[src/rtl/csr_file_m.sv]
// Machine-mode CSR file for the RV32 core: trap/mret state, interrupt arbitration and vectored mtvec.
// Defining CSR_COUNTERS_EN adds the 64-bit mcycle/minstret counters and their read-only shadows.
module csr_file_m #(
  parameter logic [31:0] HART_ID     = 32'd0,
  parameter logic [31:0] MTVEC_RESET = 32'h0000_0004,
  parameter logic [31:0] MISA_VALUE  = 32'h4000_0100
) (
  input  logic        clk,
  input  logic        rst_n,
  input  logic [11:0] csr_addr,
  input  logic [31:0] wdata,
  input  logic [1:0]  write_type,
  input  logic        read,
  input  logic        write,
  output logic [31:0] rdata,
  output logic        invalid,
  input  logic        trap,
  input  logic        trap_irq,
  input  logic [4:0]  trap_cause,
  input  logic [31:0] trap_pc,
  input  logic [31:0] trap_val,
  input  logic        ret,
  input  logic        irq_ext,
  input  logic        irq_timer,
  input  logic        irq_soft,
  input  logic        instret,
  output logic        irq_take,
  output logic [4:0]  irq_cause,
  output logic [31:0] trap_vector,
  output logic [31:0] mepc_out
);

  logic        mstatus_mie_q, mstatus_mie_d;
  logic        mstatus_mpie_q, mstatus_mpie_d;
  logic [31:0] mtvec_q, mtvec_d;
  logic [31:0] mie_q, mie_d;
  logic [31:0] mscratch_q, mscratch_d;
  logic [31:0] mepc_q, mepc_d;
  logic [31:0] mcause_q, mcause_d;
  logic [31:0] mtval_q, mtval_d;
`ifdef CSR_COUNTERS_EN
  logic [63:0] mcycle_q, mcycle_d;
  logic [63:0] minstret_q, minstret_d;
`else
  logic        unused_instret;
  assign unused_instret = instret;
`endif

  logic [31:0] mip, pend, cur, wval;
  logic        impl, ro, csr_we;

  always_comb begin
    mip     = 32'd0;
    mip[11] = irq_ext;
    mip[7]  = irq_timer;
    mip[3]  = irq_soft;
  end

  assign pend     = mip & mie_q;
  assign irq_take = mstatus_mie_q & (|pend);

  // Fixed priority: external, then software, then timer.
  always_comb begin
    irq_cause = 5'd0;
    if (irq_take) begin
      if (pend[11])     irq_cause = 5'd11;
      else if (pend[3]) irq_cause = 5'd3;
      else if (pend[7]) irq_cause = 5'd7;
    end
  end

  assign trap_vector = {mtvec_q[31:2], 2'b00} +
                       ((mtvec_q[1:0] == 2'b01 && trap_irq) ? {25'd0, trap_cause, 2'b00} : 32'd0);
  assign mepc_out = mepc_q;

  always_comb begin
    impl = 1'b1;
    cur  = 32'd0;
    case (csr_addr)
      12'hF11, 12'hF12, 12'hF13: cur = 32'd0;
      12'hF14: cur = HART_ID;
      12'h301: cur = MISA_VALUE;
      12'h300: cur = {19'd0, 2'b11, 3'd0, mstatus_mpie_q, 3'd0, mstatus_mie_q, 3'd0};
      12'h304: cur = mie_q;
      12'h305: cur = mtvec_q;
      12'h340: cur = mscratch_q;
      12'h341: cur = mepc_q;
      12'h342: cur = mcause_q;
      12'h343: cur = mtval_q;
      12'h344: cur = mip;
`ifdef CSR_COUNTERS_EN
      12'hB00, 12'hC00: cur = mcycle_q[31:0];
      12'hB80, 12'hC80: cur = mcycle_q[63:32];
      12'hB02, 12'hC02: cur = minstret_q[31:0];
      12'hB82, 12'hC82: cur = minstret_q[63:32];
`endif
      default: impl = 1'b0;
    endcase
  end

  assign ro      = (csr_addr[11:10] == 2'b11) || (csr_addr == 12'h301) || (csr_addr == 12'h344);
  assign invalid = ((read | write) & ~impl) | (write & (|write_type) & ro);
  assign rdata   = cur;
  // Trap and mret take the edge; a coincident CSR write is dropped.
  assign csr_we  = write & (|write_type) & ~invalid & ~trap & ~ret;

  always_comb begin
    case (write_type)
      2'b01:   wval = wdata;
      2'b10:   wval = cur | wdata;
      2'b11:   wval = cur & ~wdata;
      default: wval = cur;
    endcase
  end

  always_comb begin
    mstatus_mie_d  = mstatus_mie_q;
    mstatus_mpie_d = mstatus_mpie_q;
    mtvec_d        = mtvec_q;
    mie_d          = mie_q;
    mscratch_d     = mscratch_q;
    mepc_d         = mepc_q;
    mcause_d       = mcause_q;
    mtval_d        = mtval_q;
    if (trap) begin
      mepc_d         = trap_pc & ~32'd3;
      mcause_d       = {trap_irq, 26'd0, trap_cause};
      mtval_d        = trap_val;
      mstatus_mpie_d = mstatus_mie_q;
      mstatus_mie_d  = 1'b0;
    end else if (ret) begin
      mstatus_mie_d  = mstatus_mpie_q;
      mstatus_mpie_d = 1'b1;
    end else if (csr_we) begin
      case (csr_addr)
        12'h300: begin
          mstatus_mie_d  = wval[3];
          mstatus_mpie_d = wval[7];
        end
        12'h304: mie_d = wval & 32'h0000_0888;
        12'h305: mtvec_d = {wval[31:2], wval[1] ? mtvec_q[1:0] : wval[1:0]};
        12'h340: mscratch_d = wval;
        12'h341: mepc_d = wval & ~32'd3;
        12'h342: mcause_d = {wval[31], 26'd0, wval[4:0]};
        12'h343: mtval_d = wval;
        default: ;
      endcase
    end
  end

`ifdef CSR_COUNTERS_EN
  always_comb begin
    mcycle_d   = mcycle_q + 64'd1;
    minstret_d = minstret_q + {63'd0, instret};
    if (csr_we) begin
      case (csr_addr)
        12'hB00: mcycle_d   = {mcycle_q[63:32], wval};
        12'hB80: mcycle_d   = {wval, mcycle_q[31:0]};
        12'hB02: minstret_d = {minstret_q[63:32], wval};
        12'hB82: minstret_d = {wval, minstret_q[31:0]};
        default: ;
      endcase
    end
  end

  always_ff @(posedge clk or negedge rst_n) begin
    if (!rst_n) begin
      mcycle_q   <= 64'd0;
      minstret_q <= 64'd0;
    end else begin
      mcycle_q   <= mcycle_d;
      minstret_q <= minstret_d;
    end
  end
`endif

  always_ff @(posedge clk or negedge rst_n) begin
    if (!rst_n) begin
      mstatus_mie_q  <= 1'b0;
      mstatus_mpie_q <= 1'b0;
      mtvec_q        <= MTVEC_RESET;
      mie_q          <= 32'd0;
      mscratch_q     <= 32'd0;
      mepc_q         <= 32'd0;
      mcause_q       <= 32'd0;
      mtval_q        <= 32'd0;
    end else begin
      mstatus_mie_q  <= mstatus_mie_d;
      mstatus_mpie_q <= mstatus_mpie_d;
      mtvec_q        <= mtvec_d;
      mie_q          <= mie_d;
      mscratch_q     <= mscratch_d;
      mepc_q         <= mepc_d;
      mcause_q       <= mcause_d;
      mtval_q        <= mtval_d;
    end
  end

endmodule

[config.mk]
export PLATFORM = asap7
export DESIGN_NAME = csr_file_m
export DESIGN_NICKNAME = d
export VERILOG_FILES = /design/src/rtl/csr_file_m.sv
export SDC_FILE = /design/constraint.sdc
export NUM_CORES = 1
export LEC_CHECK = 0
export ABC_AREA = 1
export BUFFER_PORTS_ARGS = -buffer_cell BUFx2_ASAP7_75t_R
export CELL_PAD_IN_SITES_DETAIL_PLACEMENT = 0
export CELL_PAD_IN_SITES_GLOBAL_PLACEMENT = 1
export CORE_MARGIN = 1.5
export CORE_UTILIZATION = 49
export CORNER = TC
export CTS_CLUSTER_SIZE = 28
export DETAILED_ROUTE_END_ITERATION = 10
export PLACE_DENSITY = 0.89
export SETUP_SLACK_MARGIN = 15.0
export SLEW_MARGIN = 10
export SYNTH_ARGS = -nofsm -noshare
export SYNTH_HDL_FRONTEND = slang
export SYNTH_SLANG_ARGS = --single-unit
[constraint.sdc]
# times in ps, capacitances in fF
create_clock -name clk -period 520 [get_ports clk]
set_input_delay 0 -clock clk [delete_from_list [all_inputs] [get_ports clk]]
set_output_delay 0 -clock clk [all_outputs]
set_load 0.5 [all_outputs]
# Word level (Yosys, flattened, before mapping)

Cells that the tools add are included.

Equal/unequal tests: 18
Bitwise logic cells: 18
Mux-type cells: 28
$add $sub $neg: 1
Reduce and logical (&&, ||, !) cells: 20

Operators by type and width:

| operator                                        | count |
|---|---|
| two-way mux 32 bit                              | 12 |
| case mux 32 bit (9 select lines)                | 1 |
| == test 12 x 10 -> 1 bit, second input constant | 9 |
| case mux 32 bit (3 select lines)                | 1 |
| == test 12 bit, second input constant           | 4 |
| adder 32 x 7 -> 32 bit                          | 1 |
| bitwise AND 32 bit                              | 1 |
| inverter 32 bit                                 | 1 |
| bitwise OR 32 bit                               | 1 |
| OR reduction 32 bit                             | 1 |
| OR reduction 13 bit                             | 1 |
| bitwise AND 12 bit                              | 1 |
| AND reduction 4 bit                             | 3 |
| two-way mux 1 bit                               | 9 |
| AND reduction 3 bit                             | 3 |
| two-way mux 4 bit                               | 2 |
| nonzero test 2 bit                              | 4 |
| bitwise AND 1 bit                               | 7 |
| two-way mux 7 bit                               | 1 |
| == test 2 bit, second input constant            | 3 |
| two-way mux 3 bit                               | 2 |
| nonzero test 3 bit                              | 2 |
| inverter 1 bit                                  | 5 |
| AND reduction 5 bit                             | 1 |
| other kinds (7)                                 | 9 |

Bits in registers: 164
Output and inout port bits: 103

# Depth between registers and ports, before layout

Gate-level depths: netlist of run 1.

Depth in word-level cells: 13
Depth in mapped cells: 15

# Worst setup path after synthesis of run 1

OpenSTA, ideal clock, no wires.

Kind: input port to flip-flop
From: in csr_addr[1]
To: reg mtval_q[0]
Stages on the path: 14
Required time: 495.8 ps
Slack: 180.0 ps
Path buffers: 2
Data arrival time: 315.8 ps
Library setup time: 24.2 ps
Cell sequence: BUFx6f > INVx2 > NAND2x1 > NOR2x1 > NAND2x1 > NAND2x1 > INVx1 > NAND2x1 > OAI21x1 > OAI21x1 > NAND2x2 > BUFx12f > NAND2x2 > OAI21x1

Longest elaborated chain between the ends: 12

RTL lines:

| item                                                   | RTL line | RTL |
|---|---|---|
| start, declared                                        | 10       | `input logic [11:0] csr_addr,` |
| == test 12 x 10 -> 1 bit, or another cell as far along | 79, 101  |  |
| OR reduction 13 bit (no line)                          | --       |  |
| two-way mux 1 bit                                      | 79       | `case (csr_addr)` |
| inverter 1 bit                                         | 102      | `assign invalid = ((read \| write) & ~impl) \| (write & (\|write_type) & ro);` |
| bitwise AND 1 bit                                      | 102      |  |
| bitwise OR 1 bit *                                     | 102      |  |
| via invalid                                            | 16       | `output logic invalid,` |
| inverter 1 bit *                                       | 105      | `assign csr_we = write & (\|write_type) & ~invalid & ~trap & ~ret;` |
| bitwise AND 1 bit * (3 in series)                      | 105      |  |
| nonzero test 2 bit (no line) *                         | --       |  |
| AND reduction 3 bit (no line) *                        | --       |  |
| end signal, assigned                                   | 195      | `mtval_q <= mtval_d;` |
| end, declared                                          | 40       | `logic [31:0] mtval_q, mtval_d;` |

Mark *: on every way through the listed nets, which the timed path passes. The rest lies on a longest branch. The select of a mux whose other input is x is not followed.
A chain may end at the register's enable or synchronous reset.

# Worst setup path after layout of run 1

From: reg mtvec_q[0]
To: out trap_vector[30]

Longest elaborated chain between the ends: 3

RTL lines:

| item                   | RTL line | RTL |
|---|---|---|
| start, declared        | 35       | `logic [31:0] mtvec_q, mtvec_d;` |
| start signal, assigned | 190      | `mtvec_q <= mtvec_d;` |
| logical AND 1 bit      | 73       | `((mtvec_q[1:0] == 2'b01 && trap_irq) ? {25'd0, trap_cause, 2'b00} : 32'd0);` |
| two-way mux 7 bit      | 73       |  |
| adder 32 x 7 -> 32 bit | 72       | `assign trap_vector = {mtvec_q[31:2], 2'b00} +` |
| end, declared          | 29       | `output logic [31:0] trap_vector,` |

Every way passes these cells.

==> results of run 1 <==
layout by cell type (no fill, tap or decap), drive strengths merged:
cell type	count
AND2	98
AND3	21
AND4	3
AO21	57
AO22	1
AO221	25
AO32	19
AOI21	87
AOI211	6
AOI22	4
BUF	689
DFFASRHQN	136
FA	1
INV	222
NAND2	278
NAND3	36
NOR2	95
NOR3	14
OA21	6
OAI21	151
OAI22	24
OR2	1
OR3	9
OR4	2
OR5	1
TIEHI	136
TIELO	5
XNOR2	2
XOR2	26
state kept, by name, indices dropped and copies added, names as in the netlist:
register        count
mtval_q            32
mstatus_mie_q       1
mepc_out           30
mtvec_q            31
mscratch_q         32
mie_q               3
mstatus_mpie_q      1
mcause_q            6
cells by family (layout without fill, tap and decap cells):
logic type | after synthesis | after routing | synth area share, %
xor+xnor | 28 | 28 | 2.61
compound gates | 380 | 380 | 25.8
simple gates | 558 | 558 | 31.8
flops | 136 | 136 | 29.9
other cells | 2 | 141 | 0.0508
fa+ha+maj | 1 | 1 | 0.118
buf+inv | 298 | 911 | 9.67
area by class of cell:
type / instances / area [µm²] / area share [%]
clock buffers: 22 / 4.20 / 1.83
clock inverters: 9 / 0.787 / 0.343
inverters: 213 / 9.40 / 4.10
multi-input cells: 967 / 104 / 45.3
flip-flops and latches: 136 / 51.6 / 22.5
well taps: 136 / 3.97 / 1.73
tie cells: 141 / 6.17 / 2.69
repair buffers: 667 / 49.4 / 21.5
power by group through the flow:
stage | clock network (mW) | logic [mW] | registers [mW]
after detailed placement | 0 | 0.189 | 0.268
after global routing | 0.320 | 0.276 | 0.264
after global placement | 0 | 0.188 | 0.267
final | 0.311 | 0.264 | 0.263
after floorplan | 0 | 0.142 | 0.266
after CTS | 0.311 | 0.253 | 0.263
per-layer routing:
layer,part of all wire [%],up-vias
M1,-,5852
M4,14,175
M2,33,8748
M6,0,0
M3,49,1340
M5,3.3,4
M7,0,-
synthesized netlist by cell type, drive strengths merged:
master     number  share of area (%)
AOI22           4               0.34
INV           213                5.4
OR2             1              0.051
OR5             1              0.068
OAI22          24                2.0
NAND2         278                 15
NAND3          36                3.4
AO221          25                2.1
NOR2           95                5.0
AND4            3               0.18
FA              1               0.12
AO22            1              0.076
AOI21          87                5.9
XNOR2           2               0.19
AND2           98                5.0
XOR2           26                2.4
NOR3           14                1.3
OAI21         151                 10
AND3           21                1.1
AO21           57                2.9
BUF            85                4.2
DFFASRHQN     136                 30
AO32           19                1.3
OR3             9               0.46
OR4             2               0.12
TIELO           1              0.025
AOI211          6               0.61
TIEHI           1              0.025
OA21            6               0.36
worst max-delay path, stage by stage (launching register included):
cell and delay, ps:
DFFASRHQNx1 61, INVx1 36, NAND3x1 38, INVx1 21, FAx1 45, NOR3x1 39, OAI21x1 41, INVx1 33
NAND3x1 27, XOR2x2 33, BUFx2 20
final timing paths:
kind / end / slack, ps / cells past startpoint
max in group asynchronous: mscratch_q[20]$_DFFE_PN0P_ / 410 / 6
setup / recovery: trap_vector[30] / 38 / 10
setup reg to reg: mepc_out[3]$_DFFE_PN0P_ / 201 / 9
hold / removal: mcause_q[2]$_DFFE_PN0P_ / -5 / 6
min in group clk: mtvec_q[7]$_DFFE_PN0P_ / 0.6 / 6
hold reg to reg: mtval_q[1]$_DFFE_PN0P_ / 74 / 3
repair_timing:
item / in CTS / in global routing
endpoints found under the hold margin: 187 / 72
hold buffers: 374 / 50
endpoints found under the setup margin: 0 / 2
setup buffers: 0 / 1
==> flow_metrics.tcl, run 1 <==
set metrics [dict create \
    drive_above_1_share_pct 40.5 \
    yosysUniqueCellTypes 37 \
    fin_skew_ps 7.00 \
    start_util_pct 50.2 \
    m4_usage_pct 3.77 \
    fin_nets 2270 \
    rr_startpoint "mtvec_q[3]$_DFFE_PN0P_" \
    m4_length_um 767 \
    synth.cell_area_um2 172 \
    busiest_layer "M2" \
    dp_hpwl_um 3540 \
    pwr-share-comb_pct 31.5 \
    design.core.area_um2 343 \
    p_int_uw 543 \
    p_sw_uw 294 \
    wl_m3_um 2640 \
    use_m3_pct 27.4 \
    diodes 0 \
    p_leak_nw 197 \
    routed_via_density 7.04 \
    vias 16119 \
    critPathLaunchType "flop" \
    setup_viol 0 \
    die_width_um 21.7 \
    slew_viol_final 0 \
    peakVddDrop_uv 1980 \
    power.share.sequential_pct 31.4 \
    numClockSinks 136 \
    cp.arrival_ps 482 \
    clockBufferDepth 2 \
    clock_latency_ps 87 \
    worstMarginPinSlew_ps 286 \
    fin_setup_tns_ps 0 \
    gp_congestion 0.606 \
    crit_type "reg2out" \
    n_fill_cell 1826 \
    postSynthAreaPerCell_um2 0.123 \
    p_sw_share_pct 35.1 \
    violations "negative hold slack" \
    holdWs_ps -4.60 \
    hp-class "in2async" \
    grt_pass1_vias 14227 \
    slew_headroom_pct 10.5 \
    design_area_um2 229 \
    synth-seq-area-share_pct 29.9 \
    die_h_um 21.7 \
    synthCells 1403 \
    route.detailed.drc 0 \
    critical_path_peak_fanout 6 \
    cts_tree "built" \
    fp-row-count 68 \
    fmax_mhz 2070 \
    m2Wirelength_um 1750 \
    setup.worst_path.start "mtvec_q[0]$_DFFE_PN0P_" \
    fin_crit_ps 482 \
    drt-initial-drc-count 296 \
    endpoint_kind "primary output" \
    pwr-share-clk_pct 37.1 \
    cts_buffers 17 \
    fp.dieArea_um2 473 \
    grtUsageTotal_pct 13.2 \
    place_ws_ps 91.6 \
    drtAntennaViolNets 0 \
    synth_seq_cells 136 \
    routed_wl_um 5330 \
    grt_max_degree 86 \
    setup_ws_ps 37.8 \
    ys.warnings.count 1 \
    stdcell_count 2291 \
    cts_resized 0 \
    wl_per_cell_um 2.33 \
    grt_pass1_wl_um 7920 \
    p_total_uw 838 \
    syn_to_final_growth_pct 33.2 \
    maxCapViolCount 0 \
    clk_pin_slew_ps 17 \
    rsz0062_at_grt "no" \
    status "complete, but fails checks" \
    io_pins 229 \
    power.density_nw_per_um2 3650 \
    fin_crit_sh_pct 92.7 \
    drtPass1Iterations 4 \
    grt_util_m2_pct 30.0 \
    final_util_pct 66.9 \
    dpl-instance-area_um2 193 \
    cp_data_required_time_ps 520 \
    grt_overflow_total 0 \
    finalHoldViolations 1 \
    root_buffer "BUFx4" \
    htreeDepth 4 \
    portBuffers 220 \
    dp.cells 1835 \
]
(Power assumes the default switching activity.)
==> inputs of run 2 (changes only) <==
--- a/config.mk
+++ b/config.mk
@@ -5,16 +5,15 @@
 export SDC_FILE = /design/constraint.sdc
 export NUM_CORES = 1
 export LEC_CHECK = 0
-export ABC_AREA = 1
 export BUFFER_PORTS_ARGS = -buffer_cell BUFx2_ASAP7_75t_R
 export CELL_PAD_IN_SITES_DETAIL_PLACEMENT = 0
 export CELL_PAD_IN_SITES_GLOBAL_PLACEMENT = 1
 export CORE_MARGIN = 1.5
-export CORE_UTILIZATION = 49
+export CORE_UTILIZATION = 48
 export CORNER = TC
 export CTS_CLUSTER_SIZE = 28
 export DETAILED_ROUTE_END_ITERATION = 10
-export PLACE_DENSITY = 0.89
+export PLACE_DENSITY = 0.88
 export SETUP_SLACK_MARGIN = 15.0
 export SLEW_MARGIN = 10
 export SYNTH_ARGS = -nofsm -noshare
==> run 2 against run 1 <==
Effect of this change: the run still ends with negative hold slack unresolved; area after synthesis decreased by 7.6%; worst hold slack improved by 2.4 ps; setup slack lost 12 ps; global-route usage up 0.50 points; first-iteration DRC count increased by 24%; count of clock-buffer cells in the layout is 1 lower; sequential power up 8.7%; core utilization is 1.8 points lower; final cell count decreased by 11%; wire length is 0.71% lower; cell area decreased by 8.2%; critical path type unchanged; critical endpoint is now trap_vector[26]; largest power group unchanged.
==> flow_metrics.tcl, run 2 <==
set metrics [dict create \
    status "complete, but fails checks" \
    violations "negative hold slack" \
    cpMostUsedCell "INVx1" \
    hp-class "in2async" \
    drive_above_1_share_pct 52.0 \
    clk_pin_slew_ps 18 \
    pwr-share-comb_pct 28.9 \
    top_regs "mscratch_q: 32 flops, mtval_q: 32 flops, mtvec_q: 31 flops" \
    io_pins 229 \
    fp-row-count 66 \
    p_total_uw 845 \
    rsz0062_at_grt "yes" \
    die_h_um 21.2 \
    rrSetupSlack_ps 144 \
    fin_nets 2022 \
    p_sw_uw 267 \
    routed_wl_um 5290 \
    synthMostInstantiatedCell "INVx1" \
    cts_tree "built" \
    m4_usage_pct 4.27 \
    fin_skew_ps 5.71 \
    slew_viol_final 0 \
    htreeDepth 4 \
    critical_path_peak_fanout 9 \
    cp.arrival_ps 494 \
    fp.dieArea_um2 450 \
    finalHoldViolations 2 \
    fin_setup_tns_ps 0 \
    yosysTopAreaCell "DFFASRHQNx1" \
    r2r-end "mepc_out[7]$_DFFE_PN0P_" \
    cpPeakStageDelay_ps 65 \
    syn_to_final_growth_pct 32.3 \
    dp.cells 1655 \
    critPathCapture "trap_vector[26]" \
    root_buffer "BUFx4" \
    peakVddDrop_uv 1980 \
    vias 16059 \
    ys.warnings.count 1 \
    postSynthAreaPerCell_um2 0.127 \
    synth_common_cells "158 x INVx1, 138 x OR3x1, 136 x DFFASRHQNx1, 130 x OA21x2, 100 x BUFx2" \
    critPathLaunchType "flop" \
    drtAntennaViolNets 0 \
    crit_type "reg2out" \
    clock_latency_ps 88 \
    cp_data_required_time_ps 520 \
    layout_common_cells "571 x BUFx2, 157 x INVx1, 138 x OR3x1" \
    p_sw_share_pct 31.6 \
    holdWs_ps -2.15 \
    power.density_nw_per_um2 4010 \
    fin_crit_ps 494 \
    n_fill_cell 1760 \
    power.share.sequential_pct 33.9 \
    synth.cell_area_um2 159 \
    synth.top_cell.area_share_pct 32.4 \
    setup_viol 0 \
    fmax_mhz 2020 \
    rr_startpoint "mtvec_q[7]$_DFFE_PN0P_" \
    cts_buffers 17 \
    die_width_um 21.2 \
    grt_pass1_wl_um 7940 \
    clockBufferDepth 2 \
    crit_chain "INVx1 > AND2x2 > AND3x1 > FAx1 > INVx1 > AND5x1 > AO221x1 > NAND2x2 > OR5x1 > XNOR2x2 > BUFx2" \
    synthCells 1249 \
    route.detailed.drc 0 \
    synth-seq-area-share_pct 32.4 \
    busiest_layer "M2" \
    pwr-share-clk_pct 37.2 \
    synth_seq_cells 136 \
    portBuffers 220 \
    yosys_most_used_dff "DFFASRHQNx1" \
    maxCapViolCount 0 \
    cp_slowest_cell "DFFASRHQNx1" \
    use_m3_pct 28.5 \
    p_leak_nw 176 \
    wl_per_cell_um 2.59 \
    worstMarginPinSlew_ps 216 \
    numClockSinks 136 \
    dp_hpwl_um 3560 \
    stdcell_count 2040 \
    rr_worst_depth 8 \
    grt_max_degree 76 \
    p_int_uw 578 \
    slew_headroom_pct 32.5 \
    gp_congestion 0.582 \
    routed_via_density 7.87 \
    endpoint_kind "primary output" \
    seqCellArea_um2 51.6 \
    grt_pass1_vias 14528 \
    grt_overflow_total 0 \
    setup.worst_path.start "mtvec_q[0]$_DFFE_PN0P_" \
    multi_input_area_um2 92.1 \
    drt-initial-drc-count 367 \
    yosysUniqueCellTypes 40 \
    yosys-top-cells-area "DFFASRHQNx1 32%, OA21x2 8.3%, OR3x1 7.6%" \
    synthArstFlopShare_pct 100 \
    grt_util_m2_pct 31.0 \
    drtPass1Iterations 4 \
    diodes 0 \
    start_util_pct 49.2 \
    design.core.area_um2 323 \
    grtUsageTotal_pct 13.7 \
    mostFrequentLayoutCell "BUFx2" \
    fin_crit_sh_pct 95.0 \
]
==> run 2: power by group through the flow <==
stage / clock network [mW] / logic, mW / registers [mW]
6_report: 0.314 / 0.244 / 0.286
5_1_grt: 0.323 / 0.255 / 0.287
4_1_cts: 0.314 / 0.239 / 0.286
3_5_place_dp: 0 / 0.186 / 0.292
3_3_place_gp: 0 / 0.185 / 0.292
2_1_floorplan: 0 / 0.130 / 0.291
==> run 2: metrics by stage <==
| step | hold WS, ps | utilization (%) | worst slack, ps | area (µm²) |
|---|---|---|---|---|
| 3_3_place_gp | 27.0 | 55.5 | 98.0 | 179 |
| 3_5_place_dp | 27.1 | 55.5 | 94.6 | 179 |
| 5_1_grt | 0.326 | 65.1 | 13.7 | 211 |
| 6_report | -2.15 | 65.1 | 25.9 | 211 |
| 2_1_floorplan | -26.7 | - | 118 | 165 |
| 4_1_cts | -7.42 | 64.8 | 17.2 | 209 |
==> run 2: what timing repair did <==
| item | in CTS | in global routing |
|---|---|---|
| hold endpoints to repair | 195 | 14 |
| setup endpoints to repair | 5 | 4 |
| hold buffers | 338 | 14 |
| setup buffers | 1 | 0 |
==> run 2: per-layer routing <==
layer,wire length (µm),share of wire [%]
M4,857,16
M7,0,0
M2,1690,32
M6,0,0
M3,2590,49
M5,150,2.8
==> run 2: worst min path at each step <==
stage | from | end | slack [ps] | cells after the start
after global placement | trap_val[1] | mtval_q[1]$_DFFE_PN0P_ | 27 | 2
after global routing | wdata[2] | mtvec_q[2]$_DFFE_PN1P_ | 0.3 | 6
after detailed placement | trap_val[1] | mtval_q[1]$_DFFE_PN0P_ | 27 | 2
after CTS | trap_pc[17] | mepc_out[17]$_DFFE_PN0P_ | -7 | 5
final | rst_n | mscratch_q[10]$_DFFE_PN0P_ | -2 | 6
after floorplan | rst_n | mtvec_q[2]$_DFFE_PN1P_ | -27 | 0
==> run 2: area by class of cell <==
cell class              instances  area share, %
inverters                     158           3.29
repair buffers                601           21.2
clock inverters                11          0.603
multi-input cells             840           43.7
flip-flops and latches        136           24.5
well taps                     132           1.83
tie cells                     141           2.93
clock buffers                  21           1.91
==> run 2: cell families (layout without fill, tap and decap cells) <==
kind of cell / count (synthesis) / in the layout / share of synthesized area (%)
and+or+nand+nor: 427 / 427 / 24.4
AOI/OAI and AO/OA: 380 / 380 / 30.2
buffers and inverters: 271 / 791 / 9.73
DFF: 136 / 136 / 32.4
xor gates and xnor gates: 30 / 30 / 3.02
adders and majority gates: 3 / 3 / 0.293
other: 2 / 141 / 0.0550
==> run 2: critical path, delay by kind of cell (launching register included) <==
kind / cells / cell delay (ps)
compound gates: 1 / 37
fa+ha+maj: 1 / 29
buf+inv: 3 / 49
xor+xnor: 1 / 30
flops: 1 / 65
simple gates: 5 / 190
